[src/rtl/pe_conv_row.sv]
// pe_conv_row: weight-stationary 5-tap 1D convolution PE; one ifmap row becomes 21 psum NOC flits.
module pe_conv_row #(
  parameter logic [3:0] PE_ADDR    = 4'b0000,
  parameter logic [3:0] PSUM_DEST  = 4'b0000,
  parameter int         PSUM_WIDTH = 12,
  parameter int         ROW_WRAP   = 25
) (
  input  logic        clk,
  input  logic        rst_n,
  input  logic [63:0] in_data,
  input  logic        in_valid,
  output logic        in_ready,
  output logic [63:0] out_data,
  output logic        out_valid,
  input  logic        out_ready,
  output logic        row_done,
  output logic [7:0]  drop_cnt
);
  typedef enum logic {IDLE, COMPUTE} state_t;
  state_t          state_q, state_d;
  logic [4:0][7:0] w_q, w_d;
  logic            w_loaded_q, w_loaded_d;
  logic [24:0]     s_q, s_d;
  logic [4:0]      k_q, k_d, tag_q, tag_d;
  logic            out_valid_q, out_valid_d, row_done_q, row_done_d;
  logic [63:0]     out_data_q, out_data_d;
  logic [7:0]      drop_q, drop_d;
  logic            accept, dst_ok;
  logic [1:0]      typ;
  logic            unused_bits;
  // Spike window of five columns starting at k gates the stationary weights.
  function automatic logic [63:0] flit(logic [4:0][7:0] w, logic [24:0] s, logic [4:0] tag, logic [4:0] k);
    logic [4:0]  win;
    logic [10:0] sum;
    win = 5'(s >> k);
    sum = '0;
    for (int j = 0; j < 5; j++) sum = sum + (win[j] ? 11'(w[j]) : 11'd0);
    return {PE_ADDR, PSUM_DEST, 2'b10, 32'd0, tag, k, 12'(PSUM_WIDTH'(sum))};
  endfunction
  assign in_ready    = (state_q == IDLE) & rst_n;
  assign accept      = in_valid & in_ready;
  assign dst_ok      = in_data[59:56] == PE_ADDR;
  assign typ         = in_data[55:54];
  assign unused_bits = ^{in_data[63:60], in_data[53:40]};
  assign out_data    = out_data_q;
  assign out_valid   = out_valid_q;
  assign row_done    = row_done_q;
  assign drop_cnt    = drop_q;
  always_comb begin
    state_d     = state_q;
    w_d         = w_q;
    w_loaded_d  = w_loaded_q;
    s_d         = s_q;
    k_d         = k_q;
    tag_d       = tag_q;
    out_valid_d = out_valid_q;
    out_data_d  = out_data_q;
    drop_d      = drop_q;
    row_done_d  = 1'b0;
    if (state_q == IDLE && accept) begin
      if (dst_ok && typ == 2'b01) begin
        w_d        = in_data[39:0];
        w_loaded_d = 1'b1;
      end else if (dst_ok && typ == 2'b00 && w_loaded_q) begin
        s_d         = in_data[24:0];
        k_d         = '0;
        out_valid_d = 1'b1;
        out_data_d  = flit(w_q, in_data[24:0], tag_q, 5'd0);
        state_d     = COMPUTE;
      end else begin
        drop_d = (drop_q == 8'hFF) ? drop_q : drop_q + 8'd1;
      end
    end else if (state_q == COMPUTE && out_valid_q && out_ready) begin
      if (k_q != 5'd20) begin
        k_d        = k_q + 5'd1;
        out_data_d = flit(w_q, s_q, tag_q, k_q + 5'd1);
      end else begin
        out_valid_d = 1'b0;
        out_data_d  = '0;
        row_done_d  = 1'b1;
        tag_d       = (tag_q == 5'(ROW_WRAP - 1)) ? 5'd0 : tag_q + 5'd1;
        state_d     = IDLE;
      end
    end
  end
  always_ff @(posedge clk or negedge rst_n) begin
    if (!rst_n) begin
      state_q     <= IDLE;
      w_q         <= '0;
      w_loaded_q  <= 1'b0;
      s_q         <= '0;
      k_q         <= '0;
      tag_q       <= '0;
      out_valid_q <= 1'b0;
      out_data_q  <= '0;
      row_done_q  <= 1'b0;
      drop_q      <= '0;
    end else begin
      state_q     <= state_d;
      w_q         <= w_d;
      w_loaded_q  <= w_loaded_d;
      s_q         <= s_d;
      k_q         <= k_d;
      tag_q       <= tag_d;
      out_valid_q <= out_valid_d;
      out_data_q  <= out_data_d;
      row_done_q  <= row_done_d;
      drop_q      <= drop_d;
    end
  end
endmodule

[config.mk]
export PLATFORM = asap7
export DESIGN_NAME = pe_conv_row
export DESIGN_NICKNAME = d
export VERILOG_FILES = /design/src/rtl/pe_conv_row.sv
export SDC_FILE = /design/constraint.sdc
export NUM_CORES = 1
export LEC_CHECK = 0
export BUFFER_PORTS_ARGS = -buffer_cell BUFx2_ASAP7_75t_R
export CORE_MARGIN = 1.5
export CORE_UTILIZATION = 63
export CORNER = TC
export DETAILED_ROUTE_END_ITERATION = 7
export MAX_ROUTING_LAYER = M5
export PLACE_DENSITY = 0.91
export SYNTH_ARGS = -nofsm -noshare
export SYNTH_HDL_FRONTEND = slang
export SYNTH_SLANG_ARGS = --single-unit
[constraint.sdc]
# times in ps, capacitances in fF
create_clock -name clk -period 1790 [get_ports clk]
set_input_delay 358 -clock clk [delete_from_list [all_inputs] [get_ports clk]]
set_output_delay 358 -clock clk [all_outputs]
set_load 1 [all_outputs]
==> impl_results.md, run 1 <==
- Status: completed
- Core area: 187 um2
- Static Leakage: 102 nW
- Post-synthesis cell area: roughly 120 um2
- Comb power frac: 57.1%
- M2 routing resource usage after global routing: 24.8%
- Largest stage delay on the critical path: 160 ps
- Worst-case vdd ir drop: 0.803 mV
- Post-CTS Setup Bufs: 0
- M2 Routed Length: 771 um
- Number of standard-cell rows in the floorplan: 50
- Series of cell instances along the critical path: INVx2 > OA211x2 > OA21x2 > AO21x1 > AND2x2 > OR3x1 > OA21x2 > NOR2x1 > FAx1 > AOI211x1 > FAx1 > NOR2x1 > FAx1 > MAJx2 > MAJx2 > MAJx2 > MAJx2 > MAJx2 > MAJx2 > XNOR2x2 > AO221x1
- DR vias: a little under 9k
- Unrepaired setup endpoints after global routing: no
- Classification of the worst-slack hold path: reg2reg
- Busiest layer in global routing: M2
- First-pass GRT wire length: ~4100 um
- Clock latency at the later pin of the worst-skew pair: 69 ps
- Slew Limit Fails: 0
- Relative area change from synthesis to final layout: 9.16%
- Highest attainable clock frequency: 0.891 GHz
- Aggregate global-route resource usage: about 14%
- ANT nets after route: 0
- DRC violation total after the first TritonRoute iteration: 323
- First drt pass iteration count: 6
- TritonCTS sink count: between 100 and 150
- Avg WL per Cell: 2.12 um
- Cell count after synthesis: 956
- Final WL: around 2600 um
- Sequential-to-total area share from yosys stat: between 30% and 40%
- Setup TNS Final: 0 ps
- Clock root buffer master: BUFx4_ASAP7_75t_R
- TritonCTS clock tree: done
- Last weighted congestion value of the routability-driven placer: about 0.66
- Post-CTS clock slew at the launch and capture registers of the worst setup and hold paths: 32 ps
- Final total power: approximately 0.29 mW
- Die Area: 284 um2
- M4 WL: 357 um
- Share of the core filled with cells in the final layout: between 70% and 80%
- Die extent in y: 16.9 um
- Skew final: 5.47 ps
- Total of warnings raised by yosys: 1
- Slew at the pin closest to its max-slew limit: 251 ps
- CP most frequent cell: MAJx2_ASAP7_75t_R
- Fin crit period: 1122 ps
- Synth Area per Inst: about 0.13 um2
- Flip-flop and latch count after synthesis: 108
- Estimated wirelength of the detail-placed design: between 2000 and 2500 um
- Ratio of cells with drive above 1 in the final layout: 32.0%
- Starting utilization of the core area: 64.8%
- Worst-path cell with the longest stage delay: DFFASRHQNx1_ASAP7_75t_R
- Share of power burned in registers: 29.2%
- M3 Wirelength: between 1000 and 1500 um
- Switching component of the power: 0.124 mW
- Cell internal power dissipation: 0.162 mW
- Total number of H-tree levels: 3
- Critical path fanouts, max: 35
- MaxCap Viol Count: 0
- GRT M3 Usage: 23.4%
- N_diodes: 0
- Number of unique standard cell types used by synthesis: between 40 and 50
- Vias per cell: between 7 and 8
- Hold-fix buffers at CTS: 0
- GR Layer Usage M4: around 1.9%
- DRC violations left: 0
- Pwr per Cell Area: 2160 nW/um2
- Gr ovfl total: 0
- Number of endpoints failing setup at the final stage: 0
- Final worst path period share: 62.7%
- Headroom to the max-slew limit: between 20% and 30%
- Post-cts resize count: 0
- Via count of the first global-routing pass: 8146
- Setup CP Type: reg2reg
- Quantity of I/O buffers inserted on ports: roughly 80
- Maximum number of pins on one net before global-route repair: ~110
- Placement Setup Slack: 680 ps
- Cts bufs inserted: 9
- Hold Vio Cnt, Final: 0
- Final Worst Setup Slack: between 600 and 700 ps
- Critical path data required time: 1845 ps
- Switch share: 43.3%
- Die span in x: 16.9 um
- Number of top-level design ports: 143
- Launching element type of the critical path: flop
- Data arrival, critical path: about 1200 ps
- Clk buf depth: 2
- Clock network fraction of design power: 13.7%
- Final nets: 1229
- Capturing element type of the critical path: flop
[layout by cell type (no fill, tap or decap), types with 4 or more instances in the layout]
cell type and count:
INVx1_ASAP7_75t_R 160, DFFASRHQNx1_ASAP7_75t_R 108, TIEHIx1_ASAP7_75t_R 108, AND2x2_ASAP7_75t_R 99, AO21x1_ASAP7_75t_R 88, BUFx2_ASAP7_75t_R 82, NOR2x1_ASAP7_75t_R 62, FAx1_ASAP7_75t_R 49
OR3x1_ASAP7_75t_R 47, TIELOx1_ASAP7_75t_R 42, OA211x2_ASAP7_75t_R 40, OR2x2_ASAP7_75t_R 27, NAND2x1_ASAP7_75t_R 22, XNOR2x2_ASAP7_75t_R 21, AND3x1_ASAP7_75t_R 18, OA21x2_ASAP7_75t_R 18
MAJx2_ASAP7_75t_R 15, XOR2x2_ASAP7_75t_R 12, OR4x1_ASAP7_75t_R 11, BUFx4_ASAP7_75t_R 9, OAI21x1_ASAP7_75t_R 8, AND4x1_ASAP7_75t_R 8, OA31x2_ASAP7_75t_R 6, AO221x1_ASAP7_75t_R 6
AO32x1_ASAP7_75t_R 6, OAI22x1_ASAP7_75t_R 5, BUFx3_ASAP7_75t_R 5, OA33x2_ASAP7_75t_R 4, AOI211x1_ASAP7_75t_R 4
[worst max-delay path: cells and delay by family (launching register included)]
family	cells	cell delay, ps
AND/OR/NAND/NOR	4	106
XOR/XNOR	1	28
AO/OA/AOI/OAI	6	263
adder cells (fa/ha/maj)	9	447
buffers and inverters	1	89
flip-flops	1	160
[layout make-up]
type                       count  area, um2
inverter                     162       7.12
tap                          100       2.92
timing repair buffer          87       6.49
fill                         929       54.5
clock buffer                  12       1.34
clock inverter                 4      0.583
sequential                   108       40.9
multi-input combinational    594       66.1
tie                          150       6.56
[per-layer routing]
layer  part of all wire [%]  vias to the layer above
M7                        0                        -
M6                        0                        0
M5                      5.0                        0
M4                       14                      114
M3                       51                      850
M2                       30                     4775
M1                        -                     3118
[per-stage QoR]
stage                     instances  hold WS (ps)  instance area [um2]
final                          1217          56.3                  132
after global routing           1217          58.9                  132
after CTS                      1217          56.3                  132
after detailed placement       1201          57.7                  130
after global placement         1201          57.0                  130
after floorplan                1104          55.2                  127
[power by group through the flow]
stage | Sequential [mW] | Combinational [mW] | Clock (mW)
after CTS | 0.0831 | 0.162 | 0.0392
after global routing | 0.0841 | 0.170 | 0.0415
after floorplan | 0.0801 | 0.146 | 0
after detailed placement | 0.0851 | 0.162 | 0
final | 0.0834 | 0.163 | 0.0391
after global placement | 0.0846 | 0.159 | 0
[registers in the layout (all words and copies together), names as in the netlist]
name and cells:
s_q 25, k_q 5, out_data 22, out_valid 1
drop_cnt 8, tag_q 5, row_done 1, w_loaded_q 1
w_q 40
[cell usage after synthesis, drive strengths merged]
cell type / n / area [um2]
OR3: 47 / 4.11
AOI21: 2 / 0.233
AND3: 18 / 1.57
XNOR2: 21 / 3.37
AO211: 2 / 0.467
OA211: 40 / 4.67
TIEHI: 1 / 0.0437
AO32: 6 / 0.700
OR5: 3 / 0.350
OAI22: 5 / 0.729
INV: 162 / 7.12
AO221: 7 / 1.04
TIELO: 1 / 0.0437
MAJ: 15 / 1.97
AO31: 2 / 0.467
OA33: 4 / 0.583
DFFASRHQN: 108 / 40.9
OR2: 27 / 2.36
AND4: 8 / 0.816
OA31: 6 / 1.31
OA21: 18 / 1.84
BUF: 90 / 6.72
AND5: 1 / 0.117
AO222: 1 / 0.175
AOI211: 4 / 0.700
OA222: 1 / 0.175
AND2: 99 / 8.66
OA22: 1 / 0.146
NOR2: 62 / 5.42
NOR3: 1 / 0.160
NAND2: 23 / 2.07
AO21: 89 / 7.80
OAI21: 8 / 0.933
OR4: 11 / 1.12
XOR2: 12 / 1.92
AOI22: 1 / 0.146
FA: 49 / 10.0
[cell families after synthesis]
| family | Yosys count | share of synthesized area (%) |
|---|---|---|
| adder cells (fa/ha/maj) | 64 | 9.89 |
| AO/OA/AOI/OAI | 197 | 18.3 |
| flip-flops | 108 | 33.8 |
| other | 2 | 0.0723 |
| AND/OR/NAND/NOR | 300 | 22.1 |
| XOR/XNOR | 33 | 4.37 |
| buffers and inverters | 252 | 11.4 |
[worst paths after layout]
path / start / endpoint / slack, ps / cells after the start
setup / recovery: k_q[0] / out_data[9] / 668 / 21
hold / removal: out_data[18] / out_data[18] / 56 / 1
setup reg to reg: k_q[0] / out_data[9] / 668 / 21
hold reg to reg: out_data[18] / out_data[18] / 56 / 1
max in group asynchronous: rst_n / w_loaded_q / 1384 / 2
min in group asynchronous: rst_n / out_data[7] / 319 / 2
Power figures use the tool's default switching activity.
==> run 2: changes to the inputs <==
Settings changed: CORE_UTILIZATION 63 to 59, PLACE_DENSITY 0.91 to 0.86.
Clock period 1790 ps to 1120 ps, I/O delays scaled along.
==> impl_results.md, run 2 (synthesized netlist as in run 1, its figures left out) <==
- R2R depth: 22
- Starting utilization of the core area: 60.5%
- Share of power burned in registers: 27.8%
- Hold Vio Cnt, Final: 0
- Die span in x: between 15 and 20 um
- Relative area change from synthesis to final layout: 9.48%
- Capturing element type of the critical path: flop
- Gr ovfl total: 0
- Comb power frac: 58.0%
- CP most frequent cell: MAJx2_ASAP7_75t_R
- Share of the core filled with cells in the final layout: 66.2%
- DRC violation total after the first TritonRoute iteration: 247
- DRC violations left: 0
- MaxCap Viol Count: 0
- Setup slack, reg-to-reg: 129 ps
- Cell internal power dissipation: 0.260 mW
- Clock latency at the later pin of the worst-skew pair: 70 ps
- Estimated wirelength of the detail-placed design: around 2000 um
- DR vias: around 8.6k
- Worst-case vdd ir drop: 1.36 mV
- Number of endpoints failing setup at the final stage: 0
- Most used cells in the layout excluding fill and tap cells: INVx1_ASAP7_75t_R, DFFASRHQNx1_ASAP7_75t_R, TIEHIx1_ASAP7_75t_R
- Ratio of cells with drive above 1 in the final layout: 32.1%
- Final nets: 1231
- Clk buf depth: 2
- Largest stage delay on the critical path: just under 90 ps
- Die Area: 300 um2
- Last weighted congestion value of the routability-driven placer: between 0.6 and 0.7
- Die extent in y: 17.3 um
- Most common cell after layout, fill and taps aside: INVx1_ASAP7_75t_R
- Post-CTS Setup Bufs: 0
- Setup TNS Final: 0 ps
- Via count of the first global-routing pass: 8092
- TritonCTS clock tree: done
- Switching component of the power: 0.200 mW
- TritonCTS sink count: between 100 and 150
- Cts bufs inserted: 9
- Critical path destination: out_data[9]
- Post-CTS clock slew at the launch and capture registers of the worst setup and hold paths: 32 ps
- Headroom to the max-slew limit: 28.9%
- Clock network fraction of design power: 14.2%
- Reg-to-reg critical path endpoint: out_data[9]
- Core area: 200 um2
- Worst-path cell with the longest stage delay: FAx1_ASAP7_75t_R
- Total number of H-tree levels: 3
- Unrepaired setup endpoints after global routing: no
- Final WL: 2570 um
- Maximum number of pins on one net before global-route repair: 58
- Skew final: 5.35 ps
- First-pass GRT wire length: 4060 um
- Clock root buffer master: BUFx4_ASAP7_75t_R
- Startpoint of the worst-slack reg-to-reg timing path: k_q[0]
- Number of top-level design ports: 143
- Status: completed
- Hold-fix buffers at CTS: 0
- Aggregate global-route resource usage: a little over an eighth
- Switch share: 43.4%
- Series of cell instances along the critical path: BUFx3 > INVx2 > OA211x2 > OR3x1 > AND3x1 > OA33x2 > OA21x2 > NOR2x1 > FAx1 > AOI211x1 > FAx1 > BUFx3 > NOR2x1 > FAx1 > MAJx2 > MAJx2 > MAJx2 > MAJx2 > MAJx2 > MAJx2 > XNOR2x2 > AO221x1
- Startpoint of the most critical setup path: k_q[0]
- ANT nets after route: 0
- Post-cts resize count: 0
- Max FFs per register: 40
- Number of standard-cell rows in the floorplan: 52
- Setup CP Type: reg2reg
- Static Leakage: 103 nW
- First drt pass iteration count: 4
- Launching element type of the critical path: flop
- Avg WL per Cell: approximately 2.1 um
- Data arrival, critical path: 1043 ps
- Classification of the worst-slack hold path: reg2reg
- Critical path data required time: 1173 ps
- Highest attainable clock frequency: 1.01 GHz
- Pwr per Cell Area: ~3500 nW/um2
- Slew at the pin closest to its max-slew limit: between 200 and 250 ps
- Critical path fanouts, max: 35
- Final worst path period share: 88.5%
- Fin crit period: 991 ps
- Register name with the most flops: w_q
- Slew Limit Fails: 0
- Vias per cell: about 7
- N_diodes: 0
- Quantity of I/O buffers inserted on ports: 82
==> run 2: worst min path at each step <==
stage | start | end | slack, ps | depth (start not counted)
floorplan | out_data[10] | out_data[10] | 55 | 1
global placement | out_data[55] | out_data[55] | 57 | 1
detailed placement | out_data[55] | out_data[55] | 58 | 1
CTS | out_data[55] | out_data[55] | 57 | 1
global route | out_data[21] | out_data[21] | 58 | 1
finish | out_data[18] | out_data[18] | 56 | 1
==> run 2: stage by stage <==
stage | total power [mW] | instance area (um2) | hold slack, ps | worst slack [ps] | std cells
2_1_floorplan | 0.361 | 127 | 55.2 | 222 | 1104
3_3_place_gp | 0.393 | 130 | 57.1 | 170 | 1207
3_5_place_dp | 0.396 | 130 | 57.9 | 159 | 1207
4_1_cts | 0.459 | 132 | 56.6 | 152 | 1223
5_1_grt | 0.477 | 132 | 58.3 | 112 | 1223
6_report | 0.460 | 132 | 56.1 | 129 | 1223
==> run 2: critical path, delay by kind of cell, from the launching register on <==
family	cells	cell delay, ps
AOI/OAI and AO/OA	5	257
and+or+nand+nor	4	91
xor gates and xnor gates	1	28
buffers and inverters	3	140
adders and majority gates	9	373
DFF	1	59
==> run 2: power groups by stage <==
stage	Clock (mW)	Sequential, mW	Combinational (mW)
2_1_floorplan	0	0.128	0.233
3_3_place_gp	0	0.131	0.263
3_5_place_dp	0	0.131	0.265
4_1_cts	0.0655	0.128	0.266
5_1_grt	0.0693	0.129	0.279
6_report	0.0651	0.128	0.267
==> run 2: layer usage <==
metal | vias up | global-route usage (%) | routed length (um)
M1 | 3120 | - | -
M2 | 4661 | 23.7 | 816
M3 | 703 | 22.0 | 1320
M4 | 105 | 2.26 | 329
M5 | 0 | 2.85 | 108
M6 | 0 | - | 0
M7 | - | - | 0
==> run 2: cell type report <==
| cell class | instances | area [um2] |
|---|---|---|
| tap | 104 | 3.03 |
| multi-input combinational | 594 | 66.1 |
| clock buffer | 11 | 1.30 |
| fill | 1068 | 67.7 |
| inverter | 162 | 7.12 |
| timing repair buffer | 89 | 6.66 |
| tie | 150 | 6.56 |
| clock inverter | 5 | 0.729 |
| sequential | 108 | 40.9 |
==> run 3: changes to the inputs <==
==> constraint.sdc (replaced) <==
# times in ps, capacitances in fF
create_clock -name clk -period 1120 [get_ports clk]
set_input_delay 112 -clock clk [delete_from_list [all_inputs] [get_ports clk]]
set_output_delay 112 -clock clk [all_outputs]
set_load 1 [all_outputs]
==> impl_results.md, run 3 (synthesized netlist as in run 1, its figures left out) <==
- Critical path data required time: 1171 ps
- TritonCTS clock tree: done
- Capturing element type of the critical path: flop
- Clk buf depth: 2
- Highest attainable clock frequency: 1.01 GHz
- Hold-fix buffers at CTS: 0
- Vias per cell: 7.10
- Hold Vio Cnt, Final: 0
- Skew final: 5.72 ps
- Starting utilization of the core area: 60.5%
- Cts bufs inserted: 9
- Gr ovfl total: 0
- Core area: 200 um2
- Launching element type of the critical path: flop
- DR vias: around 8.7k
- Critical path fanouts, max: 35
- Reg-to-reg critical path endpoint: out_data[9]
- First-pass GRT wire length: roughly 4100 um
- Setup slack, reg-to-reg: ~130 ps
- TritonCTS sink count: between 100 and 150
- Clock latency at the later pin of the worst-skew pair: 70 ps
- Min Hold Slack: 55.7 ps
- Last weighted congestion value of the routability-driven placer: 0.645
- Most used cells in the layout excluding fill and tap cells: INVx1_ASAP7_75t_R, DFFASRHQNx1_ASAP7_75t_R, TIEHIx1_ASAP7_75t_R
- Post-CTS Setup Bufs: 0
- Die extent in y: 17.3 um
- Fin crit period: around 1000 ps
- Number of top-level design ports: ~140
- Register name with the most flops: w_q
- Ratio of cells with drive above 1 in the final layout: roughly 32%
- Headroom to the max-slew limit: 29.7%
- Worst-case vdd ir drop: between 1 and 1.5 mV
- Total number of H-tree levels: 3
- Relative area change from synthesis to final layout: 9.21%
- Max FFs per register: 40
- Data arrival, critical path: 1037 ps
- Final worst path period share: 88.1%
- Die Area: 300 um2
- Slew Limit Fails: 0
- Setup CP Type: reg2reg
- ANT nets after route: 0
- Aggregate global-route resource usage: 13.6%
- Status: completed
- Slew at the pin closest to its max-slew limit: 225 ps
- Setup TNS Final: 0 ps
- Via count of the first global-routing pass: 8086
- Quantity of I/O buffers inserted on ports: 82
- N_diodes: 0
- Maximum number of pins on one net before global-route repair: 58
- Number of endpoints failing setup at the final stage: 0
- Number of standard-cell rows in the floorplan: 52
- M4 WL: around 350 um
- Startpoint of the worst-slack reg-to-reg timing path: k_q[0]
- Static Leakage: 103 nW
- Die span in x: 17.3 um
- Classification of the worst-slack hold path: in2async
- Pwr per Cell Area: 3480 nW/um2
- Unrepaired setup endpoints after global routing: no
- Post-cts resize count: 0
- Post-CTS clock slew at the launch and capture registers of the worst setup and hold paths: 32 ps
- M2 Routed Length: a little under 800 um
- Most common cell after layout, fill and taps aside: INVx1_ASAP7_75t_R
- Avg WL per Cell: about 2.1 um
- Cell area after layout: 132 um2
- DRC violation total after the first TritonRoute iteration: 303
- Final WL: 2570 um
- R2R depth: 22
- Estimated wirelength of the detail-placed design: 2010 um
- Final nets: 1231
- First drt pass iteration count: 4
- Post-place instance area: 130 um2
- Final total power: 0.460 mW
- Share of the core filled with cells in the final layout: 66.0%
- M3 Wirelength: 1310 um
- DRC violations left: 0
- Clock root buffer master: BUFx4_ASAP7_75t_R
- MaxCap Viol Count: 0
-- run 3: cell types whose count changed in the layout (fill, tap and decap cells not counted), sizes merged --
cell     change
CKINVDC      -1
INV          -2
BUF          +2
-- run 3: final cells by class --
type                    count  area (um2)
repair buffers             89        6.60
clock buffers              13        1.55
well taps                 104        3.03
clock inverters             2       0.204
flip-flops and latches    108        40.9
tie cells                 150        6.56
inverters                 162        7.12
multi-input cells         594        66.1
fillers                  1096        68.0
-- run 3: power breakdown --
group,switching [mW],internal [mW]
combinational,0.144,0.123
sequential,0.0159,0.113
clock,0.0386,0.0263
-- run 3: worst max-delay path by stage --
| stage | startpoint | end | slack (ps) | depth (start not counted) |
|---|---|---|---|---|
| final | k_q[0] | out_data[9] | 134 | 22 |
| after global routing | k_q[0] | out_data[9] | 111 | 22 |
| after CTS | k_q[0] | out_data[9] | 146 | 22 |
| after detailed placement | k_q[0] | out_data[9] | 153 | 22 |
| after global placement | k_q[0] | out_data[9] | 171 | 22 |
| after floorplan | k_q[1] | out_data[9] | 222 | 26 |
-- run 3: stage by stage --
stage	worst slack [ps]	instances
after global placement	171	1207
after global routing	111	1222
after floorplan	222	1104
after detailed placement	153	1207
final	134	1222
after CTS	146	1222
-- run 3: layer usage --
metal	part of all wire, %	up-vias	track usage [%]
M1	-	3117	-
M2	31	4701	23.8
M3	51	748	21.7
M4	14	111	2.29
M5	4.7	0	3.29
M6	0	0	-
M7	0	-	-
-- run 3: worst max-delay path, stage by stage, from the launching register on --
cell and delay (ps):
DFFASRHQNx1_ASAP7_75t_R 59, BUFx3_ASAP7_75t_R 48, INVx2_ASAP7_75t_R 56, OA211x2_ASAP7_75t_R 70, OR3x1_ASAP7_75t_R 31, AND3x1_ASAP7_75t_R 18
OA33x2_ASAP7_75t_R 36, OA21x2_ASAP7_75t_R 43, NOR2x1_ASAP7_75t_R 25, FAx1_ASAP7_75t_R 84, AOI211x1_ASAP7_75t_R 85, FAx1_ASAP7_75t_R 65
BUFx3_ASAP7_75t_R 34, NOR2x1_ASAP7_75t_R 18, FAx1_ASAP7_75t_R 29, MAJx2_ASAP7_75t_R 39, MAJx2_ASAP7_75t_R 31, MAJx2_ASAP7_75t_R 29
MAJx2_ASAP7_75t_R 31, MAJx2_ASAP7_75t_R 30, MAJx2_ASAP7_75t_R 30, XNOR2x2_ASAP7_75t_R 28, AO221x1_ASAP7_75t_R 23
